Note: the PDK is modified. The flow below ran on IHP SG13G2 with a modified .lib file, in which the cells' delays, pin capacitances and power were randomly rescaled. The results are therefore not those of the original IHP SG13G2. The other PDK files (.lef, .gds, wire RC) are unchanged.

`src/rtl/thiele_cpu_core.sv`:
```
// Multi-cycle Thiele machine core: XOR-algebra register ops, partition bookkeeping and mu ledger,
// with logic/Python engine handshakes. Define CHSH_TRIAL_EN to enable opcode 0x09 (CHSH_TRIAL).
module thiele_cpu_core #(
  parameter int NUM_MODULES = 64
) (
  input  logic        clk,
  input  logic        rst,
  input  logic [31:0] instr_data,
  output logic [31:0] pc,
  output logic [31:0] status,
  output logic [31:0] error_code,
  output logic [31:0] cert_addr,
  output logic [31:0] partition_ops,
  output logic [31:0] mdl_ops,
  output logic [31:0] info_gain,
  output logic [31:0] mu,
  output logic [31:0] mem_addr,
  output logic [31:0] mem_wdata,
  output logic        mem_we,
  output logic        mem_en,
  input  logic [31:0] mem_rdata,
  output logic        logic_req,
  output logic [31:0] logic_addr,
  input  logic        logic_ack,
  input  logic [31:0] logic_data,
  output logic        py_req,
  output logic [31:0] py_code_addr,
  input  logic        py_ack,
  input  logic [31:0] py_result
);

  localparam int MW = $clog2(NUM_MODULES);

  localparam logic [7:0] OP_PNEW     = 8'h00;
  localparam logic [7:0] OP_LASSERT  = 8'h03;
  localparam logic [7:0] OP_MDLACC   = 8'h05;
  localparam logic [7:0] OP_XFER     = 8'h07;
  localparam logic [7:0] OP_PYEXEC   = 8'h08;
  localparam logic [7:0] OP_CHSH     = 8'h09;
  localparam logic [7:0] OP_XOR_LOAD = 8'h0A;
  localparam logic [7:0] OP_XOR_ADD  = 8'h0B;
  localparam logic [7:0] OP_XOR_SWAP = 8'h0C;
  localparam logic [7:0] OP_XOR_RANK = 8'h0D;
  localparam logic [7:0] OP_EMIT     = 8'h0E;
  localparam logic [7:0] OP_HALT     = 8'hFF;

  typedef enum logic [3:0] {
    FETCH   = 4'd0,
    DECODE  = 4'd1,
    EXECUTE = 4'd2,
    LOGIC   = 4'd3,
    PYTHON  = 4'd4
  } state_t;

  state_t state, state_next;

  logic [31:0] instr;
  logic [7:0]  op, fa, fb, cost;
  logic [31:0] reg_file [32];
  logic [31:0] data_mem [256];
  logic [7:0]  module_table [NUM_MODULES];

  logic [4:0] ra, rb;
  logic       running, pnew_ok, retire;
  logic       unused_rdata;

  assign ra      = fa[4:0];
  assign rb      = fb[4:0];
  assign running = (status == 32'd0);
  assign pnew_ok = (int'(fa) < NUM_MODULES);

  assign mem_addr     = '0;
  assign mem_wdata    = '0;
  assign mem_we       = 1'b0;
  assign mem_en       = 1'b0;
  assign unused_rdata = ^mem_rdata;

  always_ff @(posedge clk) begin
    if (rst) state <= FETCH;
    else     state <= state_next;
  end

  // HALT, unknown opcodes and a bad PNEW keep the machine parked in EXECUTE
  always_comb begin
    state_next = state;
    retire     = 1'b0;
    case (state)
      FETCH:  state_next = DECODE;
      DECODE: state_next = EXECUTE;
      EXECUTE: begin
        if (running) begin
          case (op)
            OP_XOR_LOAD, OP_XOR_ADD, OP_XOR_SWAP, OP_XFER,
            OP_XOR_RANK, OP_EMIT, OP_MDLACC: begin
              state_next = FETCH;
              retire     = 1'b1;
            end
`ifdef CHSH_TRIAL_EN
            OP_CHSH: begin
              state_next = FETCH;
              retire     = 1'b1;
            end
`endif
            OP_PNEW: begin
              if (pnew_ok) begin
                state_next = FETCH;
                retire     = 1'b1;
              end
            end
            OP_LASSERT: state_next = LOGIC;
            OP_PYEXEC:  state_next = PYTHON;
            default: ;
          endcase
        end
      end
      LOGIC: begin
        if (logic_ack) begin
          state_next = FETCH;
          retire     = 1'b1;
        end
      end
      PYTHON: begin
        if (py_ack) begin
          state_next = FETCH;
          retire     = 1'b1;
        end
      end
      default: state_next = FETCH;
    endcase
  end

  always_ff @(posedge clk) begin
    if (rst) begin
      pc            <= '0;
      status        <= '0;
      error_code    <= '0;
      cert_addr     <= '0;
      partition_ops <= '0;
      mdl_ops       <= '0;
      info_gain     <= '0;
      mu            <= '0;
      logic_req     <= 1'b0;
      logic_addr    <= '0;
      py_req        <= 1'b0;
      py_code_addr  <= '0;
      instr         <= '0;
      op            <= '0;
      fa            <= '0;
      fb            <= '0;
      cost          <= '0;
      for (int i = 0; i < 32; i++)          reg_file[i]     <= '0;
      for (int i = 0; i < 256; i++)         data_mem[i]     <= '0;
      for (int i = 0; i < NUM_MODULES; i++) module_table[i] <= '0;
    end else begin
      case (state)
        FETCH: instr <= instr_data;
        DECODE: begin
          op   <= instr[31:24];
          fa   <= instr[23:16];
          fb   <= instr[15:8];
          cost <= instr[7:0];
        end
        EXECUTE: begin
          if (running) begin
            case (op)
              OP_XOR_LOAD: reg_file[ra] <= data_mem[fb];
              OP_XOR_ADD:  reg_file[ra] <= reg_file[ra] ^ reg_file[rb];
              OP_XOR_SWAP: begin
                if (ra != rb) begin
                  reg_file[ra] <= reg_file[rb];
                  reg_file[rb] <= reg_file[ra];
                end
              end
              OP_XFER:     reg_file[ra] <= reg_file[rb];
              OP_XOR_RANK: reg_file[ra] <= 32'($countones(reg_file[rb]));
              OP_EMIT:     info_gain <= info_gain + {24'h0, fb};
              OP_MDLACC:   mdl_ops <= mdl_ops + 32'd1;
`ifdef CHSH_TRIAL_EN
              OP_CHSH: begin
                if ((fb[1] ^ fb[0]) == (fa[1] & fa[0]))
                  reg_file[31] <= reg_file[31] + 32'd1;
              end
`endif
              OP_PNEW: begin
                if (pnew_ok) begin
                  module_table[fa[MW-1:0]] <= fb;
                  partition_ops            <= partition_ops + 32'd1;
                end else begin
                  status     <= 32'd2;
                  error_code <= {24'h0, op};
                end
              end
              OP_LASSERT: begin
                logic_req  <= 1'b1;
                logic_addr <= {24'h0, fa};
              end
              OP_PYEXEC: begin
                py_req       <= 1'b1;
                py_code_addr <= {24'h0, fa};
              end
              // HALT is charged once; afterwards status blocks re-execution
              OP_HALT: begin
                status <= 32'd1;
                mu     <= mu + {24'h0, cost};
              end
              default: begin
                status     <= 32'd2;
                error_code <= {24'h0, op};
              end
            endcase
          end
        end
        LOGIC: begin
          if (logic_ack) begin
            cert_addr   <= logic_data;
            reg_file[0] <= logic_data;
            logic_req   <= 1'b0;
          end
        end
        PYTHON: begin
          if (py_ack) begin
            reg_file[0] <= py_result;
            py_req      <= 1'b0;
          end
        end
        default: ;
      endcase
      if (retire) begin
        mu <= mu + {24'h0, cost};
        pc <= pc + 32'd4;
      end
    end
  end

endmodule

```
`config.mk`:
```
export PLATFORM = ihp-sg13g2
export DESIGN_NAME = thiele_cpu_core
export DESIGN_NICKNAME = d
export VERILOG_FILES = /design/src/rtl/thiele_cpu_core.sv
export SDC_FILE = /design/constraint.sdc
export NUM_CORES = 1
export LEC_CHECK = 0
export CAP_MARGIN = 10
export CORE_MARGIN = 20
export CORE_UTILIZATION = 25
export CTS_CLUSTER_SIZE = 7
export DETAILED_ROUTE_END_ITERATION = 12
export DONT_BUFFER_PORTS = 1
export GPL_TIMING_DRIVEN = 0
export HOLD_SLACK_MARGIN = 0.03
export LIB_FILES = /design/modified/sg13g2_stdcell_typ_1p20V_25C.lib
export PLACE_DENSITY_LB_ADDON = 0.3
export SLEW_MARGIN = 5
export SYNTH_ARGS = -nofsm -noshare
export SYNTH_HDL_FRONTEND = slang
export SYNTH_SLANG_ARGS = --single-unit
```
`constraint.sdc`:
```
create_clock -name clk -period 2.1 [get_ports clk]
set_input_delay 0.42 -clock clk [delete_from_list [all_inputs] [get_ports clk]]
set_output_delay 0.42 -clock clk [all_outputs]
set_load 0.1 [all_outputs]
```
`ihp-sg13g2_excerpts/config.mk`:
```
# Some lines of ihp-sg13g2/config.mk
# A value set with ?= is a default, which the design's own settings replace.
export DONT_USE_CELLS += \
sg13g2_lgcp_1 \
sg13g2_sighold \
sg13g2_slgcp_1 \
sg13g2_dfrbp_2
export IO_PLACER_V ?= Metal2
export IO_PLACER_H ?= Metal3
export CORE_MARGIN ?= 17.5
export PLACE_DENSITY ?= 0.65
export MIN_ROUTING_LAYER    ?= Metal2
export MAX_ROUTING_LAYER    ?= Metal5
```
`ihp-sg13g2_excerpts/tech.lef`:
```
# Some lines of ihp-sg13g2/lef/sg13g2_tech.lef
LAYER Metal2
  TYPE ROUTING ;
  DIRECTION VERTICAL ;
  PITCH 0.48 ;
  WIDTH 0.20 ;
END Metal2
LAYER Metal3
  TYPE ROUTING ;
  DIRECTION HORIZONTAL ;
  PITCH 0.42 ;
  WIDTH 0.20 ;
END Metal3
LAYER Metal4
  TYPE ROUTING ;
  DIRECTION VERTICAL ;
  PITCH 0.48 ;
  WIDTH 0.20 ;
END Metal4
LAYER Metal5
  TYPE ROUTING ;
  DIRECTION HORIZONTAL ;
  PITCH 0.42 ;
  WIDTH 0.20 ;
END Metal5
# Some lines of ihp-sg13g2/lef/sg13g2_stdcell.lef
SITE CoreSite
  CLASS CORE ;
  SIZE 0.48 BY 3.78 ;
END CoreSite
```
`ihp-sg13g2_excerpts/setRC.tcl`:
```
# Some lines of ihp-sg13g2/setRC.tcl
# Resistance in kohm and capacitance in pF, per um of wire. Final timing uses extracted values instead.
set_layer_rc -layer Metal2 -resistance 2.53519E-03 -capacitance 1.69121E-04
set_layer_rc -layer Metal3 -resistance 1.54329E-03 -capacitance 1.82832E-04
set_layer_rc -layer Metal4 -resistance 6.31424E-04 -capacitance 1.66454E-04
set_layer_rc -layer Metal5 -resistance 6.84051E-04 -capacitance 8.57431E-05
set_wire_rc -signal -resistance 2.07259E-03 -capacitance 1.73072E-04
set_wire_rc -clock -resistance 2.48603E-03 -capacitance 1.44812E-04
```
`ihp-sg13g2_excerpts/modified/cells.lib`:
```
/* modified .lib: these are not the original PDK's values */
/* An excerpt, not the whole library; the values are the modified ones that the flow read. Cells:
   for some kinds of gate, the type with the most instances after synthesis of the first run. It
   also covers part of the worst setup path after synthesis of the first run. Delay tables are given
   for some arcs of that path, cut to the rows and columns near its slews and loads. Of an arc's
   conditions, only those that set its delay on the path are kept. Further tables are examples, with
   their first few index points only. Everything else is left out. */
/* /design/modified/sg13g2_stdcell_typ_1p20V_25C.lib (modified) */
library (sg13g2_stdcell_typ_1p20V_25C) {
  delay_model : table_lookup;
  capacitive_load_unit (1,pf);
  leakage_power_unit : "1pW";
  time_unit : "1ns";
  voltage_unit : "1V";
  input_threshold_pct_fall : 50;
  input_threshold_pct_rise : 50;
  nom_voltage : 1.2;
  output_threshold_pct_fall : 50;
  output_threshold_pct_rise : 50;
  slew_lower_threshold_pct_fall : 20;
  slew_lower_threshold_pct_rise : 20;
  slew_upper_threshold_pct_fall : 80;
  slew_upper_threshold_pct_rise : 80;
  power_lut_template (POWER_7x7ds1) {
    variable_1 : input_transition_time;
    variable_2 : total_output_net_capacitance;
  }
  lu_table_template (TIMING_DELAY_7x7ds1) {
    variable_1 : input_net_transition;
    variable_2 : total_output_net_capacitance;
  }
  power_lut_template (passive_POWER_7x1ds1) {
    variable_1 : input_transition_time;
  }
  cell (sg13g2_a21oi_1) {
    area : 9.072;
    cell_leakage_power : 241.546;
    pin (Y) {
      direction : "output";
      function : "!((A1*A2)+B1)";
    }
    pin (A1) {
      direction : "input";
      capacitance : 0.0029235;
    }
    pin (A2) {
      direction : "input";
      capacitance : 0.00295801;
    }
    pin (B1) {
      direction : "input";
      capacitance : 0.00279194;
    }
  }
  cell (sg13g2_a221oi_1) {
    area : 14.5152;
    pin (Y) {
      direction : "output";
      function : "!((A1*A2)+(B1*B2)+C1)";
      timing () {
        related_pin : "C1";
        timing_sense : negative_unate;
        timing_type : combinational;
        when : "(!A1 * !A2 * B1 * !B2)";
        cell_fall (TIMING_DELAY_7x7ds1) {
          index_1 ("0.0186, 0.0966, 0.174");
          index_2 ("0.001, 0.0234");
          values ( \
            "0.0158546, 0.0482952", \
            "0.0316551, 0.0776425", \
            "0.0401897, 0.0997586" \
          );
        }
      }
    }
    pin (A1) {
      direction : "input";
      capacitance : 0.00287755;
    }
    pin (A2) {
      direction : "input";
      capacitance : 0.0029124;
    }
    pin (B1) {
      direction : "input";
      capacitance : 0.00283679;
    }
    pin (B2) {
      direction : "input";
      capacitance : 0.00292997;
    }
    pin (C1) {
      direction : "input";
      capacitance : 0.00277022;
    }
  }
  cell (sg13g2_and2_1) {
    area : 9.072;
    cell_leakage_power : 317.879;
    pin (X) {
      direction : "output";
      function : "(A*B)";
      timing () {
        related_pin : "A";
        timing_sense : positive_unate;
        timing_type : combinational;
        cell_fall (TIMING_DELAY_7x7ds1) {
          index_1 ("0.0186, 0.0966");
          index_2 ("0.001, 0.0234");
          values ( \
            "0.0467958, 0.0932073", \
            "0.0746481, 0.122217" \
          );
        }
      }
    }
    pin (A) {
      direction : "input";
      capacitance : 0.00266969;
    }
    pin (B) {
      direction : "input";
      capacitance : 0.00266293;
    }
  }
  cell (sg13g2_buf_1) {
    area : 7.2576;
    cell_leakage_power : 124.658;
    pin (X) {
      direction : "output";
      function : "A";
      internal_power () {
        related_pin : "A";
        rise_power (POWER_7x7ds1) {
          index_1 ("0.0186, 0.0966, 0.174");
          index_2 ("0.001, 0.0234, 0.039");
          values ( \
            "0.00462868, 0.00496078, 0.00495225", \
            "0.00440887, 0.00468108, 0.00474329", \
            "0.00443964, 0.00463933, 0.00464631" \
          );
        }
      }
    }
    pin (A) {
      direction : "input";
      capacitance : 0.00187861;
    }
  }
  cell (sg13g2_buf_2) {
    area : 9.072;
    pin (X) {
      direction : "output";
      function : "A";
      timing () {
        related_pin : "A";
        timing_sense : positive_unate;
        timing_type : combinational;
        cell_fall (TIMING_DELAY_7x7ds1) {
          index_1 ("0.0186, 0.0966, 0.174");
          index_2 ("0.001, 0.0468, 0.078");
          values ( \
            "0.0567744, 0.113988, 0.146667", \
            "0.0905157, 0.148939, 0.181696", \
            "0.112699, 0.172894, 0.205793" \
          );
        }
      }
    }
    pin (A) {
      direction : "input";
      capacitance : 0.00217399;
    }
  }
  cell (sg13g2_dfrbpq_1) {
    area : 48.9888;
    cell_leakage_power : 1225.24;
    pin (Q) {
      direction : "output";
      function : "IQ";
      timing () {
        related_pin : "CLK";
        timing_sense : non_unate;
        timing_type : rising_edge;
        cell_rise (TIMING_DELAY_7x7ds1) {
          index_1 ("0.0186, 0.0966");
          index_2 ("0.001, 0.0234");
          values ( \
            "0.0969134, 0.137365", \
            "0.120207, 0.161015" \
          );
        }
      }
    }
    pin (CLK) {
      direction : "input";
      capacitance : 0.00310204;
      internal_power () {
        rise_power (passive_POWER_7x1ds1) {
          index_1 ("0.0186, 0.0966");
          values ( \
            "0.0100526, 0.00970106" \
          );
        }
      }
    }
    pin (D) {
      direction : "input";
      capacitance : 0.00158997;
    }
    pin (RESET_B) {
      direction : "input";
      capacitance : 0.00569706;
    }
    ff (IQ,IQN) {
      clear : "RESET_B'";
      clocked_on : "CLK";
      next_state : "D";
    }
  }
  cell (sg13g2_inv_1) {
    area : 5.4432;
    cell_leakage_power : 107.735;
    pin (Y) {
      direction : "output";
      function : "!(A)";
      timing () {
        related_pin : "A";
        timing_sense : negative_unate;
        timing_type : combinational;
        cell_rise (TIMING_DELAY_7x7ds1) {
          index_1 ("0.0186, 0.0966, 0.174");
          index_2 ("0.001, 0.0234");
          values ( \
            "0.0156292, 0.0645216", \
            "0.0302734, 0.096808", \
            "0.0375891, 0.122383" \
          );
        }
      }
    }
    pin (A) {
      direction : "input";
      capacitance : 0.00235131;
    }
  }
  cell (sg13g2_mux2_1) {
    area : 18.144;
    cell_leakage_power : 504.995;
    pin (X) {
      direction : "output";
      function : "(!S*A0)+(S*A1)";
      timing () {
        related_pin : "S";
        timing_sense : negative_unate;
        timing_type : combinational;
        when : "(A0 * !A1)";
        cell_fall (TIMING_DELAY_7x7ds1) {
          index_1 ("0.0966, 0.174");
          index_2 ("0.001, 0.0234");
          values ( \
            "0.122114, 0.168978", \
            "0.137219, 0.183999" \
          );
        }
      }
    }
    pin (A0) {
      direction : "input";
      capacitance : 0.00214102;
    }
    pin (A1) {
      direction : "input";
      capacitance : 0.00222115;
    }
    pin (S) {
      direction : "input";
      capacitance : 0.00388874;
    }
  }
  cell (sg13g2_nand2_1) {
    area : 7.2576;
    cell_leakage_power : 169.803;
    pin (Y) {
      direction : "output";
      function : "!(A*B)";
      timing () {
        related_pin : "A";
        timing_sense : negative_unate;
        timing_type : combinational;
        cell_rise (TIMING_DELAY_7x7ds1) {
          index_1 ("0.0186, 0.0966, 0.174");
          index_2 ("0.001, 0.0234, 0.039");
          values ( \
            "0.0197647, 0.0755685, 0.113184", \
            "0.0380239, 0.112676, 0.151633", \
            "0.047136, 0.142078, 0.185688" \
          );
        }
      }
      internal_power () {
        related_pin : "B";
        rise_power (POWER_7x7ds1) {
          index_1 ("0.0186, 0.0966");
          index_2 ("0.001, 0.0234, 0.039");
          values ( \
            "0.00172634, 0.00185691, 0.00183506", \
            "0.00159133, 0.00173643, 0.00174103" \
          );
        }
      }
    }
    pin (A) {
      direction : "input";
      capacitance : 0.0031168;
    }
    pin (B) {
      direction : "input";
      capacitance : 0.00321637;
    }
  }
  cell (sg13g2_nor2_1) {
    area : 7.2576;
    cell_leakage_power : 121.068;
    pin (Y) {
      direction : "output";
      function : "!(A+B)";
    }
    pin (A) {
      direction : "input";
      capacitance : 0.00325353;
    }
    pin (B) {
      direction : "input";
      capacitance : 0.00312339;
    }
  }
  cell (sg13g2_nor4_1) {
    area : 10.8864;
    pin (Y) {
      direction : "output";
      function : "!(A+B+C+D)";
      timing () {
        related_pin : "C";
        timing_sense : negative_unate;
        timing_type : combinational;
        cell_rise (TIMING_DELAY_7x7ds1) {
          index_1 ("0.0186, 0.0966");
          index_2 ("0.001, 0.0234");
          values ( \
            "0.0820104, 0.30622", \
            "0.102115, 0.327925" \
          );
        }
      }
    }
    pin (A) {
      direction : "input";
      capacitance : 0.00319582;
    }
    pin (B) {
      direction : "input";
      capacitance : 0.00321321;
    }
    pin (C) {
      direction : "input";
      capacitance : 0.00318039;
    }
    pin (D) {
      direction : "input";
      capacitance : 0.00303087;
    }
  }
  cell (sg13g2_o21ai_1) {
    area : 9.072;
    cell_leakage_power : 220.354;
    pin (Y) {
      direction : "output";
      function : "!((A1+A2)*B1)";
      timing () {
        related_pin : "A1";
        timing_sense : negative_unate;
        timing_type : combinational;
        cell_rise (TIMING_DELAY_7x7ds1) {
          index_1 ("0.0186, 0.0966");
          index_2 ("0.001, 0.0234");
          values ( \
            "0.0601573, 0.201264", \
            "0.0858135, 0.230429" \
          );
        }
      }
    }
    pin (A1) {
      direction : "input";
      capacitance : 0.00340527;
    }
    pin (A2) {
      direction : "input";
      capacitance : 0.00337401;
    }
    pin (B1) {
      direction : "input";
      capacitance : 0.00324173;
    }
  }
  cell (sg13g2_or3_1) {
    area : 12.7008;
    cell_leakage_power : 252.381;
    pin (X) {
      direction : "output";
      function : "(A+B+C)";
      timing () {
        related_pin : "A";
        timing_sense : positive_unate;
        timing_type : combinational;
        cell_rise (TIMING_DELAY_7x7ds1) {
          index_1 ("0.0186, 0.0966, 0.174");
          index_2 ("0.001, 0.0234");
          values ( \
            "0.0548729, 0.112367", \
            "0.0896257, 0.147455", \
            "0.113253, 0.172011" \
          );
        }
      }
    }
    pin (A) {
      direction : "input";
      capacitance : 0.00241263;
    }
    pin (B) {
      direction : "input";
      capacitance : 0.0023507;
    }
    pin (C) {
      direction : "input";
      capacitance : 0.00223486;
    }
  }
  cell (sg13g2_tiehi) {
    area : 7.2576;
    cell_leakage_power : 113.229;
    pin (L_HI) {
      direction : "output";
      function : "1";
    }
  }
  cell (sg13g2_xnor2_1) {
    area : 14.5152;
    cell_leakage_power : 461.598;
    pin (Y) {
      direction : "output";
      function : "!(A^B)";
      timing () {
        related_pin : "A";
        timing_sense : non_unate;
        timing_type : combinational;
        cell_rise (TIMING_DELAY_7x7ds1) {
          index_1 ("0.0186, 0.0966");
          index_2 ("0.001, 0.0234");
          values ( \
            "0.0407971, 0.139811", \
            "0.0614534, 0.163937" \
          );
        }
      }
    }
    pin (A) {
      direction : "input";
      capacitance : 0.00449743;
    }
    pin (B) {
      direction : "input";
      capacitance : 0.00407065;
    }
  }
}
```
The following results are with the modified .lib, not the original.
-- Cells and area after synthesis of the first run, for the excerpt's cell types
- instances and area (library cell ; number ; area of all instances (um^2)):
    dfrbpq_1 ; 285 ; 13961.8
    nand2_1 ; 281 ; 2039.4
    buf_1 ; 267 ; 1937.8
    nor2_1 ; 195 ; 1415.2
    a21oi_1 ; 137 ; 1242.9
    xnor2_1 ; 66 ; 958.0
    inv_1 ; 45 ; 244.9
    mux2_1 ; 36 ; 653.2
    o21ai_1 ; 32 ; 290.3
    and2_1 ; 27 ; 244.9
    or3_1 ; 14 ; 177.8
    nor4_1 ; 13 ; 141.5
    buf_2 ; 10 ; 90.7
    a221oi_1 ; 6 ; 87.1
    tiehi ; 1 ; 7.3
    other types (20) ; 291 ; 3391.0
    all cells ; 1706 ; 26883.8

-- Slew, load and delay along the worst setup path after synthesis of the first run
No wires, ideal clock.
- path kind: input to register
- input arrival: 0.4200 ns
- arc by arc (library cell ; timing arc ; edges ; slew at the input (ns) ; fanout ; load (pF) ; cell delay (ns) ; arrival at the output (ns)):
    and2_1 ; B -> X ; rise -> rise ; 0.0000 ; 3 ; 0.0089 ; 0.0728 ; 0.4928
    and2_1 ; B -> X ; rise -> rise ; 0.0419 ; 1 ; 0.0019 ; 0.0688 ; 0.5616
    buf_1 ; A -> X ; rise -> rise ; 0.0208 ; 7 ; 0.0186 ; 0.0950 ; 0.6566
    a221oi_1 ; C1 -> Y ; rise -> fall ; 0.0786 ; 1 ; 0.0021 ; 0.0302 ; 0.6868
    buf_2 ; A -> X ; fall -> fall ; 0.0502 ; 5 ; 0.0139 ; 0.0867 ; 0.7736
    and2_1 ; A -> X ; fall -> fall ; 0.0329 ; 1 ; 0.0021 ; 0.0543 ; 0.8278
    buf_2 ; A -> X ; fall -> fall ; 0.0164 ; 9 ; 0.0276 ; 0.0890 ; 0.9168
    nor4_1 ; C -> Y ; fall -> rise ; 0.0503 ; 1 ; 0.0061 ; 0.1413 ; 1.0581
    nor3_2 ; A -> Y ; rise -> fall ; 0.1397 ; 5 ; 0.0144 ; 0.0760 ; 1.1341
    buf_4 ; A -> X ; fall -> fall ; 0.0505 ; 10 ; 0.0323 ; 0.0926 ; 1.2267
    nor4_1 ; C -> Y ; fall -> rise ; 0.0372 ; 1 ; 0.0039 ; 0.1161 ; 1.3428
    mux2_1 ; S -> X ; rise -> fall ; 0.1134 ; 1 ; 0.0016 ; 0.1266 ; 1.4695
- arrival: 1.4695 ns
- required time: 2.0264 ns
- setup slack: 0.5569 ns

The following results are with the modified .lib, not the original.
==> results of run 1 <==
per-layer routing:
layer | track usage [%] | wire, um
Metal5 | 0 | 122
Metal4 | 0.00310 | 380
Metal3 | 11.2 | 31900
Metal2 | 16.4 | 38400
timing repair:
action / 4_1_cts / 5_1_grt
cloned: 0 / 0
endpoints found under the setup margin: 16 / 26
gates resized for setup: 1 / 9
pin swaps: 0 / 3
setup buffers: 0 / 3
endpoints found under the hold margin: 0 / 0
power groups by stage:
stage | combinational, mW | sequential, mW | clock (mW)
detailed placement | 1.25 | 7.06 | 0
global placement | 1.19 | 7.05 | 0
floorplan | 1.03 | 7.03 | 0
CTS | 1.25 | 7.01 | 5.13
finish | 1.27 | 7.01 | 5.05
global route | 1.40 | 7.02 | 5.35
registers in the layout, indices dropped and copies added, names as in the netlist, 2 cells and up:
register / cells
cert_addr: 32
status: 2
logic_addr: 8
error_code: 8
pc: 30
instr: 32
mdl_ops: 32
cost: 8
state: 3
mu: 32
py_code_addr: 8
info_gain: 32
fa: 8
partition_ops: 32
fb: 8
op: 8
cell usage after synthesis (13+ instances only):
cell | number | area share, %
dfrbpq_1 | 285 | 52
nand2_1 | 281 | 7.6
buf_1 | 267 | 7.2
nor2_1 | 195 | 5.3
a21oi_1 | 137 | 4.6
xnor2_1 | 66 | 3.6
xor2_1 | 65 | 3.5
inv_1 | 45 | 0.91
nor2b_1 | 40 | 1.3
nand3_1 | 38 | 1.3
mux2_1 | 36 | 2.4
nand4_1 | 33 | 1.3
o21ai_1 | 32 | 1.1
nor3_1 | 31 | 1.0
and2_1 | 27 | 0.91
or3_1 | 14 | 0.66
and3_1 | 13 | 0.61
nor4_1 | 13 | 0.53
through the flow:
stage	worst slack, ns	std cells	setup TNS (ns)
2_1_floorplan	0.557	2159	0
3_3_place_gp	0.0303	2159	0
3_5_place_dp	-0.140	2229	-1.90
4_1_cts	0.00668	2286	0
5_1_grt	-0.0162	2289	-0.0298
6_report	0.144	2289	0
worst max-delay path, cell delays in order, from the launching register on:
cell	delay, ns
dfrbpq_1	0.10
buf_2	0.08
buf_2	0.12
or3_1	0.17
nor4_2	0.18
a221oi_1	0.08
buf_2	0.12
and2_1	0.07
buf_2	0.07
buf_1	0.14
nor4_1	0.18
nor3_2	0.11
buf_4	0.09
buf_2	0.11
nor4_1	0.14
mux2_1	0.13
cell usage in the layout, fill, tap and decap left out, types with 36 or more instances in the layout:
cell type and count:
nand3_1 38, tielo 170, nor2b_1 40, a21oi_1 137, mux2_1 36, xnor2_1 66, tiehi 285, inv_1 45
buf_1 334, nor2_1 195, dfrbpq_1 283, buf_16 57, nand2_1 281, xor2_1 65
how the worst max path moves through the flow:
stage | end | slack (ns) | depth (start not counted)
final | mu[30] | 0.14 | 15
after global routing | mu[30] | -0.02 | 15
after CTS | mu[30] | 0.007 | 15
after detailed placement | mu[30] | -0.14 | 14
after global placement | partition_ops[31] | 0.03 | 10
after floorplan | mu[21] | 0.56 | 12
layout make-up:
class	instances	area (um2)
multi-input cells	1087	10500
inverters	45	245
fillers	7047	73100
repair buffers	73	539
flip-flops and latches	285	14000
plain buffers	286	2180
tie cells	455	3300
clock buffers	58	2610
cell families after synthesis:
group                  synth area share (%)
AND/OR/NAND/NOR                        23.0
buffers and inverters                  9.03
flip-flops                             51.9
AO/OA/AOI/OAI                          6.52
XOR/XNOR                               7.07
multiplexers                           2.43
other                                0.0540
==> impl_metrics.tcl, run 1 <==
set metrics [dict create \
    outcome "completed" \
    gp_congestion 0.561 \
    clock_sinks 285 \
    p_seq_share_pct 52.6 \
    root_buffer "buf_16" \
    final-max-slew-violation-count 0 \
    synth_seq_cells 285 \
    post-route-drc-count 0 \
    dpl_cell_area_um2 30700 \
    drv_fanout 0 \
    fp.dieW_um 368 \
    period_needed_ns 1.96 \
    syn_area_um2 26900 \
    peakVddDrop_mv 6.10 \
    synthCells 1706 \
    routedWlPerCell_um 30.9 \
    tritoncts "done" \
    ant_nets 0 \
    fp.dieH_um 368 \
    vias_per_cell 5.06 \
    pin_count 520 \
    ys.flop_type "dfrbpq_1" \
    syn_area_per_cell_um2 15.8 \
    setup_viol 0 \
    max_freq_mhz 511 \
    drt-initial-drc-count 428 \
    clockPowerShare_pct 37.9 \
    cap_violations 0 \
    worst_pin_slew_ns 0.422 \
    clockBufferDepth 3 \
    hold_buffers 0 \
    via_count 11593 \
    antenna_found_initial 0 \
    power_frac_comb_pct 9.5 \
    final_nets 2415 \
    htree_levels 3 \
    p_total_mw 13.3 \
    critPathLaunch "op[3]" \
    drive_gt1_share_pct 4.41 \
    seq_area_frac_synth_pct 51.9 \
    end_kind "flop" \
    grt_pass1_wl_um 102000 \
    arrival_ns 2.13 \
    grt_max_degree 9 \
    yosysUniqueCellTypes 35 \
    portBuffers 0 \
    switching_share_pct 22.8 \
    p_int_mw 10.3 \
    coreArea_um2 106000 \
    worstPathRequired_ns 2.27 \
    hold_ws_ns 0.183 \
    grt_usage_pct 6.78 \
    drtPass1Iterations 4 \
    taps 0 \
    r2r-start "op[3]" \
    timing.rr.end "mu[30]" \
    hold_path_class "flop to flop" \
    worstPathMaxFanout 8 \
    dieArea_um2 135000 \
    finClkSkew_ns 0.00648 \
    p_per_area_nw_per_um2 400 \
    area_growth_pct 24.0 \
    hpwl_um 58900 \
    wl_um 70800 \
    fp-row-count 86 \
    min_from "instr[18]" \
    finish.utilization_pct 31.3 \
    startpoint_type "flop" \
    rsz0062_at_grt "true" \
    cts_made_buffers 50 \
    hold_viol 0 \
    slew_headroom_pct 83.2 \
    ys.warnings.count 1 \
    whs_endpoint "fa[2]" \
    power.switching_mw 3.03 \
    first_global_vias 12047 \
    antennaDiodeCount 0 \
    worstSkewPairLatency_ns 0.25 \
    hold_path_depth 2 \
    reg2regPathDepth 15 \
    crit_type "flop to flop" \
    reg2reg_setup_slack_ns 0.14 \
    finalInstanceArea_um2 33300 \
    grt-ovfl-total 0 \
    clk_pin_slew_worst_paths_ns 0.02 \
    start_util_pct 25.3 \
    fin_crit_sh_pct 93.1 \
    p_leak_nw 9130 \
]
(Power assumes the default switching activity.)
==> inputs of run 2 (changes only) <==
ABC_AREA = 1   (was unset)
The following results are with the modified .lib, not the original.
==> run 2 against run 1 <==
Worst hold slack got worse by 0.0087 ns. Combinational power rose by 93%. Clock skew rose by 0.013 ns. Global-route usage rose by 0.073 points. Synthesized cell count rose by 4.6%. Sequential power rose by 23%. Critical path depth rose by 1.
==> impl_metrics.tcl, run 2 <==
set metrics [dict create \
    antennaDiodeCount 0 \
    end_kind "flop" \
    drv_fanout 0 \
    wl_metal2_um 35300 \
    start_util_pct 25.4 \
    clockBufferDepth 3 \
    period_needed_ns 1.98 \
    final_nets 2520 \
    final-max-slew-violation-count 0 \
    area_growth_pct 26.1 \
    finish.utilization_pct 32.0 \
    fp.dieH_um 362 \
    taps 0 \
    cpMostUsedCell "nand4_1" \
    crit_type "flop to flop" \
    ys.flop_type "dfrbpq_1" \
    min_from "instr[27]" \
    drive_gt1_share_pct 5.76 \
    clk_pin_slew_worst_paths_ns 0.02 \
    grt_usage_pct 6.85 \
    finClkSkew_ns 0.0190 \
    wl_metal4_um 700 \
    slew_headroom_pct 85.1 \
    path_buf_inv 4 \
    clock_sinks 285 \
    first_global_vias 11810 \
    antenna_found_initial 0 \
    dr_wl_metal3_um 34200 \
    routedWlPerCell_um 29.3 \
    pin_count 520 \
    coreArea_um2 102000 \
    fillers 6795 \
    startpoint_type "flop" \
    ys_top_cells_by_count "nor2_1 (301), dfrbpq_1 (285), buf_1 (238)" \
    p_total_mw 16.1 \
    dieArea_um2 131000 \
    p_leak_nw 8620 \
    max_freq_mhz 506 \
    p_per_area_nw_per_um2 492 \
    r2r-start "mdl_ops[5]" \
    fp-row-count 84 \
    cp_cell_sequence "nand3_1 > nor3_1 > nand4_1 > buf_2 > nor3_2 > nand4_1 > nor3_2 > nand4_1 > buf_2 > nor3_2 > nand4_1 > buf_2 > nor2_2 > nor2_1 > nand2b_1 > inv_2" \
    htree_levels 3 \
    grt-ovfl-total 0 \
    cap_violations 0 \
    yosysUniqueCellTypes 32 \
    syn_area_per_cell_um2 14.5 \
    timing.rr.end "mdl_ops[29]" \
    drtPass1Iterations 4 \
    whs_endpoint "instr[27]" \
    outcome "completed" \
    syn_area_um2 26000 \
    drt-initial-drc-count 507 \
    worst_pin_slew_ns 0.373 \
    post-route-drc-count 0 \
    fp.dieW_um 362 \
    vias_per_cell 4.92 \
    final_common_cell "buf_1" \
    hold_buffers 0 \
    cp_top_family "simple AND/OR/NAND/NOR gates" \
    ant_nets 0 \
    hpwl_um 58600 \
    grt_pass1_wl_um 99600 \
    reg2regPathDepth 16 \
    fin_crit_sh_pct 94.1 \
    worstPathRequired_ns 2.27 \
    arrival_ns 2.15 \
    setup_viol 0 \
    synthCells 1785 \
    peakVddDrop_mv 10.7 \
    cts_made_buffers 50 \
    ys.warnings.count 1 \
    hold_path_class "flop to flop" \
    synth_seq_cells 285 \
    cpPeakStageDelay_ns 0.30 \
    hold_path_depth 2 \
    tritoncts "done" \
    slowest_stage "dfrbpq_1" \
    post_synth_main_area_contributors "dfrbpq_1 (54%), nor2_1 (8.4%), buf_1 (6.7%)" \
    root_buffer "buf_16" \
    portBuffers 0 \
    gp_congestion 0.571 \
    yosysMostFrequentCell "nor2_1" \
    worstPathMaxFanout 4 \
    via_count 11779 \
    hold_viol 0 \
    seq_area_frac_synth_pct 53.8 \
    yosys.area.top_type_share_pct 53.8 \
    grt_max_degree 9 \
    final_cell_mix "buf_1 (329), nor2_1 (297), tiehi (285)" \
    wl_um 70200 \
    reg2reg_setup_slack_ns 0.12 \
    yosysTopAreaCell "dfrbpq_1" \
    worstSkewPairLatency_ns 0.26 \
]
## run 2: cell types whose count changed after synthesis, moves of 17 or more
cell     delta
inv_1     +187
nand2_1   -153
nor3_1    +148
nor2_1    +106
xor2_1     -58
o21ai_1    +54
xnor2_1    -39
mux2_1     -36
buf_1      -29
nand3_1    -21
a21oi_1    +17
and2_1     -17
## run 2: repair_timing
action / CTS / global route
setup endpoints to repair: 29 / 33
setup buffers: 8 / 31
pin swaps: 6 / 20
resized for setup: 12 / 30
hold endpoints to repair: 0 / 0
## run 2: per-layer routing
metal	track usage (%)	part of all wire (%)	vias up
Metal1	-	-	6532
Metal2	15.3	50	5118
Metal4	0.0930	1.0	0
Metal5	0	0	-
Metal3	12.3	49	129
## run 2: how the worst max path moves through the flow
stage	startpoint	to	slack [ns]	depth (start not counted)
6_report	mdl_ops[5]	mdl_ops[29]	0.12	16
5_1_grt	info_gain[0]	info_gain[20]	-0.008	20
4_1_cts	pc[3]	pc[31]	0.002	14
3_5_place_dp	status[1]	mu[30]	-0.29	19
3_3_place_gp	status[1]	mu[30]	-0.30	19
2_1_floorplan	mdl_ops[4]	mdl_ops[29]	0.27	13
## run 2: cell type report
type                    instances  area (um2)  share of cell area, %
repair buffers                 98         724                   2.21
tie cells                     455        3300                   10.1
multi-input cells            1018        8990                   27.5
flip-flops and latches        285       14000                   42.8
inverters                     238        1320                   4.02
clock buffers                  58        2610                   7.97
plain buffers                 242        1770                   5.42
## run 2: through the flow
step | std cells | TNS, ns | cell area [um2] | worst slack [ns] | hold WS, ns
after global placement | 2238 | -3.70 | 29200 | -0.303 | 0.171
after detailed placement | 2297 | -4.97 | 29700 | -0.288 | 0.172
after CTS | 2363 | 0 | 32400 | 0.00208 | 0.176
after floorplan | 2238 | 0 | 29200 | 0.272 | 0.164
after global routing | 2394 | -0.00811 | 32700 | -0.00811 | 0.175
final | 2394 | 0 | 32700 | 0.125 | 0.174
## run 2: cell families after synthesis
group,Yosys count,share of synthesized area (%)
flip-flops,285,53.8
buffers and inverters,480,11.9
other,2,0.0559
XOR/XNOR,34,1.90
AO/OA/AOI/OAI,243,8.56
AND/OR/NAND/NOR,741,23.8
## run 2: worst reg2reg max path: cells and delay by family, from the launching register on
kind,cells,stage delay (ns)
buf+inv,4,0.35
flops,1,0.30
simple gates,12,1.26
## run 2: where the power goes
| group | switching (mW) | internal (mW) | total [mW] |
|---|---|---|---|
| logic | 1.90 | 0.547 | 2.45 |
| registers | 0.969 | 7.66 | 8.63 |
| clock network | 1.80 | 3.22 | 5.03 |
| total | 4.67 | 11.4 | 16.1 |
==> inputs of run 3 (changes only) <==
REMOVE_ABC_BUFFERS = 1   (was unset)
The following results are with the modified .lib, not the original.
==> run 3 against run 2 <==
Die area unchanged. Global-route usage down 0.77 points. Worst hold slack better by 0.00085 ns. Maximum frequency up 2.9%. Critical path depth up 7. Core utilization down 1.7 points. Sequential power up 0.5%. Clock power about the same. Largest cell class unchanged. Largest power group unchanged.
==> impl_metrics.tcl, run 3 (synthesis gave the netlist of run 2 again) <==
set metrics [dict create \
    area_growth_pct 19.2 \
    end_kind "flop" \
    coreArea_um2 102000 \
    htree_levels 3 \
    finalNonFillerCells 2147 \
    arrival_ns 2.10 \
    root_buffer "buf_16" \
    post-route-drc-count 0 \
    ant_nets 0 \
    clockBufferDepth 3 \
    dp_slack_ns -0.595 \
    p_leak_nw 8860 \
    hold_viol 0 \
    vias_per_cell 5.02 \
    peakVddDrop_mv 9.31 \
    hold_buffers 0 \
    wl_metal2_um 30000 \
    grt-ovfl-total 0 \
    worst_pin_slew_ns 0.357 \
    dpl_cell_area_um2 27900 \
    antenna_found_initial 0 \
    fp.dieH_um 362 \
    fp.dieW_um 362 \
    p_per_area_nw_per_um2 516 \
    slew_headroom_pct 85.8 \
    dr_wl_metal3_um 32100 \
    gp_congestion 0.597 \
    clk_pin_slew_worst_paths_ns 0.02 \
    dp_cells 2057 \
    hold_ws_ns 0.175 \
    first_global_vias 11081 \
    wl_metal4_um 360 \
    finClkSkew_ns 0.0142 \
    finish.utilization_pct 30.3 \
    drive_gt1_share_pct 6.52 \
    setup_viol 0 \
    finalInstanceArea_um2 30900 \
    worstPathRequired_ns 2.28 \
    final_cell_mix "nor2_1 (297), tiehi (285), dfrbpq_1 (260)" \
    period_needed_ns 1.92 \
    routedWlPerCell_um 29.1 \
    portBuffers 0 \
    hold_path_depth 2 \
    tritoncts "done" \
    taps 0 \
    fin_crit_sh_pct 91.4 \
    crit_type "flop to flop" \
    drv_fanout 0 \
    grt_pass1_wl_um 89900 \
    outcome "completed" \
    via_count 10775 \
    dieArea_um2 131000 \
    worstPathMaxFanout 8 \
    final-max-slew-violation-count 0 \
    p_total_mw 16.0 \
    antennaDiodeCount 0 \
    reg2regPathDepth 23 \
    grt_max_degree 221 \
    pin_count 520 \
    wl_um 62400 \
    drt-initial-drc-count 327 \
    start_util_pct 25.4 \
    timing.final.ws_setup_ns 0.181 \
    worstSkewPairLatency_ns 0.25 \
    final_common_cell "nor2_1" \
    drtPass1Iterations 4 \
    grt_usage_pct 6.08 \
    hpwl_um 48800 \
    hold_path_class "flop to flop" \
    startpoint_type "flop" \
    cts_made_buffers 50 \
    final.setup.tns_ns 0 \
    final_nets 2273 \
    fp-row-count 84 \
    max_freq_mhz 521 \
    cap_violations 0 \
    clock_sinks 285 \
]
run 3: worst paths after layout:
kind | slack [ns] | end | from
worst max-delay path | 0.18 | pc[22] | op[1]
worst min-delay path | 0.17 | instr[29] | instr[29]
worst max register to register | 0.18 | pc[22] | op[1]
worst min register to register | 0.17 | instr[29] | instr[29]
run 3: cell type report:
type                            instances  area, um2
Fill cell                            6795      71200
Clock buffer                           58       2610
Tie cell                              455       3300
Inverter                              238       1320
Multi-Input combinational cell       1018       9000
Timing Repair Buffer                   93        709
Sequential cell                       285      14000
run 3: what timing repair did:
action                                  in CTS  in global routing
gates resized for setup                     21                 33
pin swaps                                   11                 14
setup buffers                               18                 16
endpoints found under the setup margin      48                 36
run 3: layer usage:
layer	track usage [%]	share of wire (%)
Metal4	0	0.58
Metal5	0	0
Metal3	11.4	51
Metal2	13.1	48
run 3: where the power goes:
| group | switching, mW | internal [mW] |
|---|---|---|
| registers | 1.01 | 7.66 |
| logic | 1.80 | 0.478 |
| clock network | 1.81 | 3.22 |
| total | 4.61 | 11.4 |
run 3: critical path: stages (launching register included):
cell	delay (ns)
dfrbpq_1	0.13
inv_1	0.06
nand4_1	0.15
nor2_1	0.07
inv_1	0.04
nor2b_2	0.07
nand2_2	0.07
inv_4	0.05
nor2_1	0.04
nand2b_2	0.06
buf_8	0.09
inv_2	0.04
nor2_2	0.06
nand2_1	0.07
nor2_2	0.08
and2_2	0.11
nand2_2	0.05
nor3_2	0.12
nand2_2	0.07
nor4_2	0.14
nand3_1	0.13
buf_1	0.10
nand2_1	0.03
a21oi_1	0.02
